## config.mk

```make
export PLATFORM = ihp-sg13g2
export DESIGN_NAME = acc_host
export DESIGN_NICKNAME = d
export VERILOG_FILES = /design/src/rtl/acc_pkg.sv /design/src/rtl/acc_host_timer.sv /design/src/rtl/acc_host.sv
export SDC_FILE = /design/constraint.sdc
export NUM_CORES = 2
export LEC_CHECK = 0
export BUFFER_PORTS_ARGS = -buffer_cell sg13g2_buf_2
export CORE_MARGIN = 25
export CORE_UTILIZATION = 54
export DETAILED_ROUTE_END_ITERATION = 10
export GPL_TIMING_DRIVEN = 0
export HOLD_SLACK_MARGIN = 0.02
export MAX_ROUTING_LAYER = Metal4
export PLACE_DENSITY = 0.87
export SETUP_SLACK_MARGIN = 0.1
export SLEW_MARGIN = 20
export SYNTH_ARGS = -nofsm -noshare
export SYNTH_HDL_FRONTEND = slang
export SYNTH_SLANG_ARGS = --single-unit
```

## constraint.sdc

```tcl
create_clock -name clk -period 20.3 [get_ports clk]
set_input_delay 3.045 -clock clk [delete_from_list [all_inputs] [get_ports clk]]
set_output_delay 3.045 -clock clk [all_outputs]
set_load 0.03 [all_outputs]
```

## src/rtl/acc_pkg.sv

```systemverilog
// Shared constants and FSM state encoding for the accelerator host.
// Latency: none (declarations only).
// Backpressure: n/a.
package acc_pkg;

  localparam logic [4:0]  ADDR_CTRL = 5'd16;
  localparam logic [4:0]  ADDR_ID   = 5'd17;
  localparam logic [31:0] CMD_START = 32'hFFFFFFFF;
  localparam logic [31:0] CMD_ACK   = 32'h0F0F0F0F;
  localparam logic [31:0] CMD_RST   = 32'hFF0000FF;
  localparam logic [31:0] ID_VALUE  = 32'h11111111;

  typedef enum logic [2:0] {
    IDLE,
    LOAD,
    START,
    WAIT,
    READ,
    ACK,
    OUT
`ifdef ACC_HOST_PROBE_EN
    , PROBE
`endif
  } state_t;

endpackage

```

## src/rtl/acc_host_timer.sv

```systemverilog
// Loadable down-counter; done pulses for one cycle when the loaded count expires.
// Latency: done asserts load_val cycles after the cycle in which load is high.
// Backpressure: none; a new load restarts the count.
module acc_host_timer (
  input  logic       clk,
  input  logic       reset,
  input  logic       load,
  input  logic [7:0] load_val,
  output logic       done
);

  logic [7:0] cnt_q;

  // Count down from the loaded value and park at zero.
  always_ff @(posedge clk or posedge reset) begin
    if (reset) begin
      cnt_q <= 8'd0;
    end else if (load) begin
      cnt_q <= load_val;
    end else if (cnt_q != 8'd0) begin
      cnt_q <= cnt_q - 8'd1;
    end
  end

  // The last counted cycle is the one holding a count of one.
  assign done = (cnt_q == 8'd1);

endmodule

```

## src/rtl/acc_host.sv

```systemverilog
// Streams a 512-bit block into an Avalon-MM hash accelerator and returns the 256-bit hash (optional ID probe: ACC_HOST_PROBE_EN).
// Latency: hash_valid rises 27+EXE_WAIT cycles after block accept.
// Backpressure: blk_ready only in IDLE; hash held stable until hash_ready.
module acc_host
  import acc_pkg::*;
#(
  parameter int EXE_WAIT = 80
) (
  input  logic         clk,
  input  logic         reset,
  input  logic         blk_valid,
  output logic         blk_ready,
  input  logic [511:0] blk_data,
  output logic         hash_valid,
  input  logic         hash_ready,
  output logic [255:0] hash_data,
  output logic         m_chipselect,
  output logic         m_write,
  output logic         m_read,
  output logic [4:0]   m_address,
  output logic [31:0]  m_writedata,
  input  logic [31:0]  m_readdata
`ifdef ACC_HOST_PROBE_EN
  , output logic       probe_err
`endif
);

  state_t            state;
  logic [15:0][31:0] blk_q;
  logic [7:0][31:0]  hash_q;
  logic [4:0]        cnt;
  logic              rd_pend;
  logic [2:0]        rd_idx;
  logic              tmr_load;
  logic              tmr_done;
`ifdef ACC_HOST_PROBE_EN
  logic              probed;
`endif

  assign tmr_load     = (state == START);
  assign hash_data    = hash_q;
  assign m_chipselect = m_write | m_read;

  acc_host_timer u_timer (
    .clk      (clk),
    .reset    (reset),
    .load     (tmr_load),
    .load_val (8'(EXE_WAIT)),
    .done     (tmr_done)
  );

  // Main sequencer: registered bus outputs, one transaction per cycle at most.
  always_ff @(posedge clk or posedge reset) begin
    if (reset) begin
      state       <= IDLE;
      blk_ready   <= 1'b0;
      hash_valid  <= 1'b0;
      hash_q      <= '0;
      blk_q       <= '0;
      cnt         <= 5'd0;
      rd_pend     <= 1'b0;
      rd_idx      <= 3'd0;
      m_write     <= 1'b0;
      m_read      <= 1'b0;
      m_address   <= 5'd0;
      m_writedata <= 32'd0;
`ifdef ACC_HOST_PROBE_EN
      probe_err   <= 1'b0;
      probed      <= 1'b0;
`endif
    end else begin
      m_write     <= 1'b0;
      m_read      <= 1'b0;
      m_address   <= 5'd0;
      m_writedata <= 32'd0;
      // Hash reads return one cycle later; the ID read (address bit 4 set) is handled in PROBE.
      rd_pend     <= m_read && !m_address[4];
      rd_idx      <= m_address[2:0];
      if (rd_pend) begin
        hash_q[rd_idx] <= m_readdata;
      end
      case (state)
        IDLE: begin
`ifdef ACC_HOST_PROBE_EN
          if (!probed) begin
            state     <= PROBE;
            m_read    <= 1'b1;
            m_address <= ADDR_ID;
            cnt       <= 5'd0;
          end else
`endif
          if (blk_ready && blk_valid) begin
            blk_q       <= blk_data;
            blk_ready   <= 1'b0;
            state       <= LOAD;
            m_write     <= 1'b1;
            m_address   <= 5'd0;
            m_writedata <= blk_data[31:0];
            cnt         <= 5'd1;
          end else begin
            blk_ready <= 1'b1;
          end
        end
        LOAD: begin
          m_write <= 1'b1;
          if (cnt == 5'd16) begin
            state       <= START;
            m_address   <= ADDR_CTRL;
            m_writedata <= CMD_START;
          end else begin
            m_address   <= cnt;
            m_writedata <= blk_q[cnt[3:0]];
            cnt         <= cnt + 5'd1;
          end
        end
        START: state <= WAIT;
        WAIT: begin
          if (tmr_done) begin
            state     <= READ;
            m_read    <= 1'b1;
            m_address <= 5'd0;
            cnt       <= 5'd1;
          end
        end
        READ: begin
          if (cnt == 5'd8) begin
            state       <= ACK;
            m_write     <= 1'b1;
            m_address   <= ADDR_CTRL;
            m_writedata <= CMD_ACK;
          end else begin
            m_read    <= 1'b1;
            m_address <= cnt;
            cnt       <= cnt + 5'd1;
          end
        end
        ACK: begin
          state      <= OUT;
          hash_valid <= 1'b1;
        end
        OUT: begin
          if (hash_ready) begin
            state      <= IDLE;
            hash_valid <= 1'b0;
            blk_ready  <= 1'b1;
          end
        end
`ifdef ACC_HOST_PROBE_EN
        PROBE: begin
          if (cnt == 5'd0) begin
            cnt <= 5'd1;
          end else begin
            probe_err <= probe_err | (m_readdata != ID_VALUE);
            probed    <= 1'b1;
            state     <= IDLE;
            blk_ready <= 1'b1;
          end
        end
`endif
        default: state <= IDLE;
      endcase
    end
  end

endmodule

```

==> run_results.csv <==
group,metric,value,unit
run_status,status,"complete, but fails checks",
run_status,violations,"max-fanout violations",
clock_tree,cts_sinks,829,
synth,ys_seq_area_share,62.7,%
floorplan,fp-row-count,91,
timing,fmax,0.215,GHz
setup_path,timing.rr.end,"m_writedata[28]",
route,ant_nets,0,
route,first_pass_iters,5,
synth,synthCells,2409,
clock_tree,cts_tree,"done",
synth,synth_cell_types,29,
global_route,grt_usage,21.3,%
layout,postLayoutCellArea,0.0801,sq mm
floorplan,die-area,0.157,sq mm
placed_design,gp_congestion,0.796,
synth,yosysWarnings,1,
power_and_ir_drop,peakVddDrop,1.04,mV
clock_tree,path_clk_slew,0.03,ns
layout,num-nets-final,4181,
setup_path,crit_arrival,4.88,ns
synth,synthesis.nets,2957,
layout,regArea,0.0406,sq mm
global_route,grt_pass1_wl,265000,um
timing,rsz0062_at_grt,"false",
timing,drv_slew,0,
global_route,grt_start_max_net_pins,17,
layout,drive_gt1_share,28.8,%
setup_path,crit_required,20.52,ns
route,via_per_inst,7.13,
setup_path,reg2reg_from,"cnt[0]",
floorplan,taps,0,
synth,yosysTopAreaCellShare,62.7,%
worst_hold_path,holdCritPathClass,"flop to flop",
setup_path,rrSetupSlack,17.76,ns
power_and_ir_drop,p_per_area,46.8,mW/mm^2
setup_path,worstRegToRegCells,9,
setup_path,cp-endpoint,"blk_q[428]",
layout,areaGrowthSynthToFinish,23.7,%
floorplan,fp.coreArea,0.119,sq mm
timing,fin_setup_tns,0,ns
synth,synth_area_leaders,"dfrbpq_1, mux2_1, mux4_1",
global_route,first_global_vias,27000,
route,wire_per_inst,53.4,um
global_route,grt_antenna_before_repair,1,
setup_path,cp-startpoint,"blk_valid",
route,vias,25900,
floorplan,io_pins,846,
route,postRouteWirelength,195000,um
layout,fillers,4757,
timing,min_period,4.65,ns
setup_path,critPathLaunchType,"input pin",
synth,synth_area,0.0648,sq mm
run,maxCapViolations,0,
floorplan,dieWidth,396,um
setup_path,end_kind,"flop",
clock_tree,clock_path_buffers,3,
clock_tree,htreeDepth,4,
timing,fanout_violations,1,
timing,whs,0.217,ns
timing,finClkSkew,0.0352,ns
clock_tree,hold_buffers,0,
timing,worstMarginPinSlew,0.576,ns
setup_path,cp_max_fo,8,
clock_tree,cts_resized,0,
synth,syn_area_per_cell,26.9,sq um
clock_tree,cts-root-buf,"buf_16",
placed_design,io_buffers,812,
floorplan,die_h,396,um
route,drtIter0Drc,2193,
timing,setup_violations,0,
layout,multi_input_area,0.0223,sq mm
route,drc,0,
clock_tree,cts_buffers,121,
synth,synth.largest_area_cell,"dfrbpq_1",
timing,fin_crit_sh,22.9,%
placed_design,dpl.hpwl,156000,um
timing,hold_viol,0,
clock_tree,clk_latency,0.37,ns
setup_path,criticalPathCategory,"input pin to flop",
placed_design,placed_cell_area,0.0742,sq mm
clock_tree,cts_setup_buffers,0,
timing,relSlewSlack,77.0,%
global_route,grt_overflow,0,
floorplan,start_util,54.5,%
synth,ys_ff_latch,829,
power_and_ir_drop,power.leakage,3130,nW
-- metrics by stage --
stage	utilization (%)	instances	setup WS (ns)	total power [mW]
3_5_place_dp	62.5	3510	15.36	2.35
4_1_cts	67.4	3640	15.76	3.74
2_1_floorplan	-	2409	3.16	2.38
5_1_grt	67.4	3641	15.59	3.80
6_report	67.4	3641	15.65	3.75
3_3_place_gp	60.7	3221	-1.82	2.47
-- critical path: stages --
cell and delay [ns]:
buf_2 0.07, nand2_1 0.10, nor4_1 0.24, buf_2 0.23, buf_4 0.15, buf_1 0.29, buf_2 0.20, buf_1 0.31
mux2_1 0.24
-- area by class of cell --
type | instances | share of cell area, %
Inverter | 13 | 0.0883
Multi-Input combinational cell | 1352 | 27.8
Buffer | 215 | 2.27
Timing Repair Buffer | 1101 | 11.8
Clock buffer | 130 | 7.33
Antenna cell | 1 | 0.00679
Sequential cell | 829 | 50.7
-- state kept, by name (all words and copies together) (netlist names), 3 cells and up --
register       cells
m_writedata       32
cnt                5
blk_q            512
rd_idx             3
u_timer.cnt_q      8
hash_data        256
m_address          5
state              3
-- cell usage after synthesis --
library cell and count:
dfrbpq_1 829, nand4_1 7, a21o_1 11, or3_1 1
buf_1 112, inv_1 13, nor3_2 2, a221oi_1 6
nor4_2 1, nand2_1 53, buf_2 96, nand3_1 55
mux2_1 788, nand2_2 1, buf_4 6, nand2b_1 71
and3_1 1, and2_1 6, nor4_1 3, buf_16 1
o21ai_1 78, nor2_1 27, or4_1 2, a21oi_1 31
mux4_1 95, or2_1 35, a22oi_1 66, nor3_1 5
nor2b_1 7
-- report_power, final --
part	switching, mW	internal, mW
Clock	0.489	0.925
Combinational	0.0710	0.0449
Sequential	0.00598	2.21
Total	0.566	3.18
-- layer usage --
metal   vias to the layer above  global-route usage, %  wire, um
Metal5                        -                      -         0
Metal4                        0                   1.30     11300
Metal3                     1070                   26.6     93300
Metal2                    12900                   34.7     90000
Metal1                    12000                      -         -
-- worst min-delay path by stage --
| stage | startpoint | to | slack (ns) | cells past startpoint |
|---|---|---|---|---|
| floorplan | u_timer.cnt_q[7] | u_timer.cnt_q[7] | 0.27 | 2 |
| global placement | m_address[1] | rd_idx[1] | 0.20 | 0 |
| detailed placement | m_address[1] | rd_idx[1] | 0.21 | 0 |
| CTS | m_address[1] | rd_idx[1] | 0.22 | 0 |
| global route | m_address[1] | rd_idx[1] | 0.23 | 0 |
| finish | m_address[1] | rd_idx[1] | 0.22 | 0 |
-- kinds of logic after synthesis --
| group | count (synthesis) | synth area share, % |
|---|---|---|
| AOI/OAI and AO/OA | 192 | 2.98 |
| buffers and inverters | 228 | 2.91 |
| DFF | 829 | 62.7 |
| muxes | 883 | 27.7 |
| and+or+nand+nor | 277 | 3.76 |
-- cell usage in the layout (no fill, tap or decap), drive strengths merged, types with 7 or more instances in the layout --
cell    netlist  routed
inv          13      13
dfrbpq      829     829
nand3        55      55
or2          35      35
a21o         11      11
nor2         27      27
nor3          7       7
buf         215    1446
mux4         95      95
a22oi        66      66
nand4         7       7
nand2b       71      71
nand2        54      54
mux2        788     788
nor2b         7       7
a21oi        31      31
o21ai        78      78
Power figures use the tool's default switching activity.
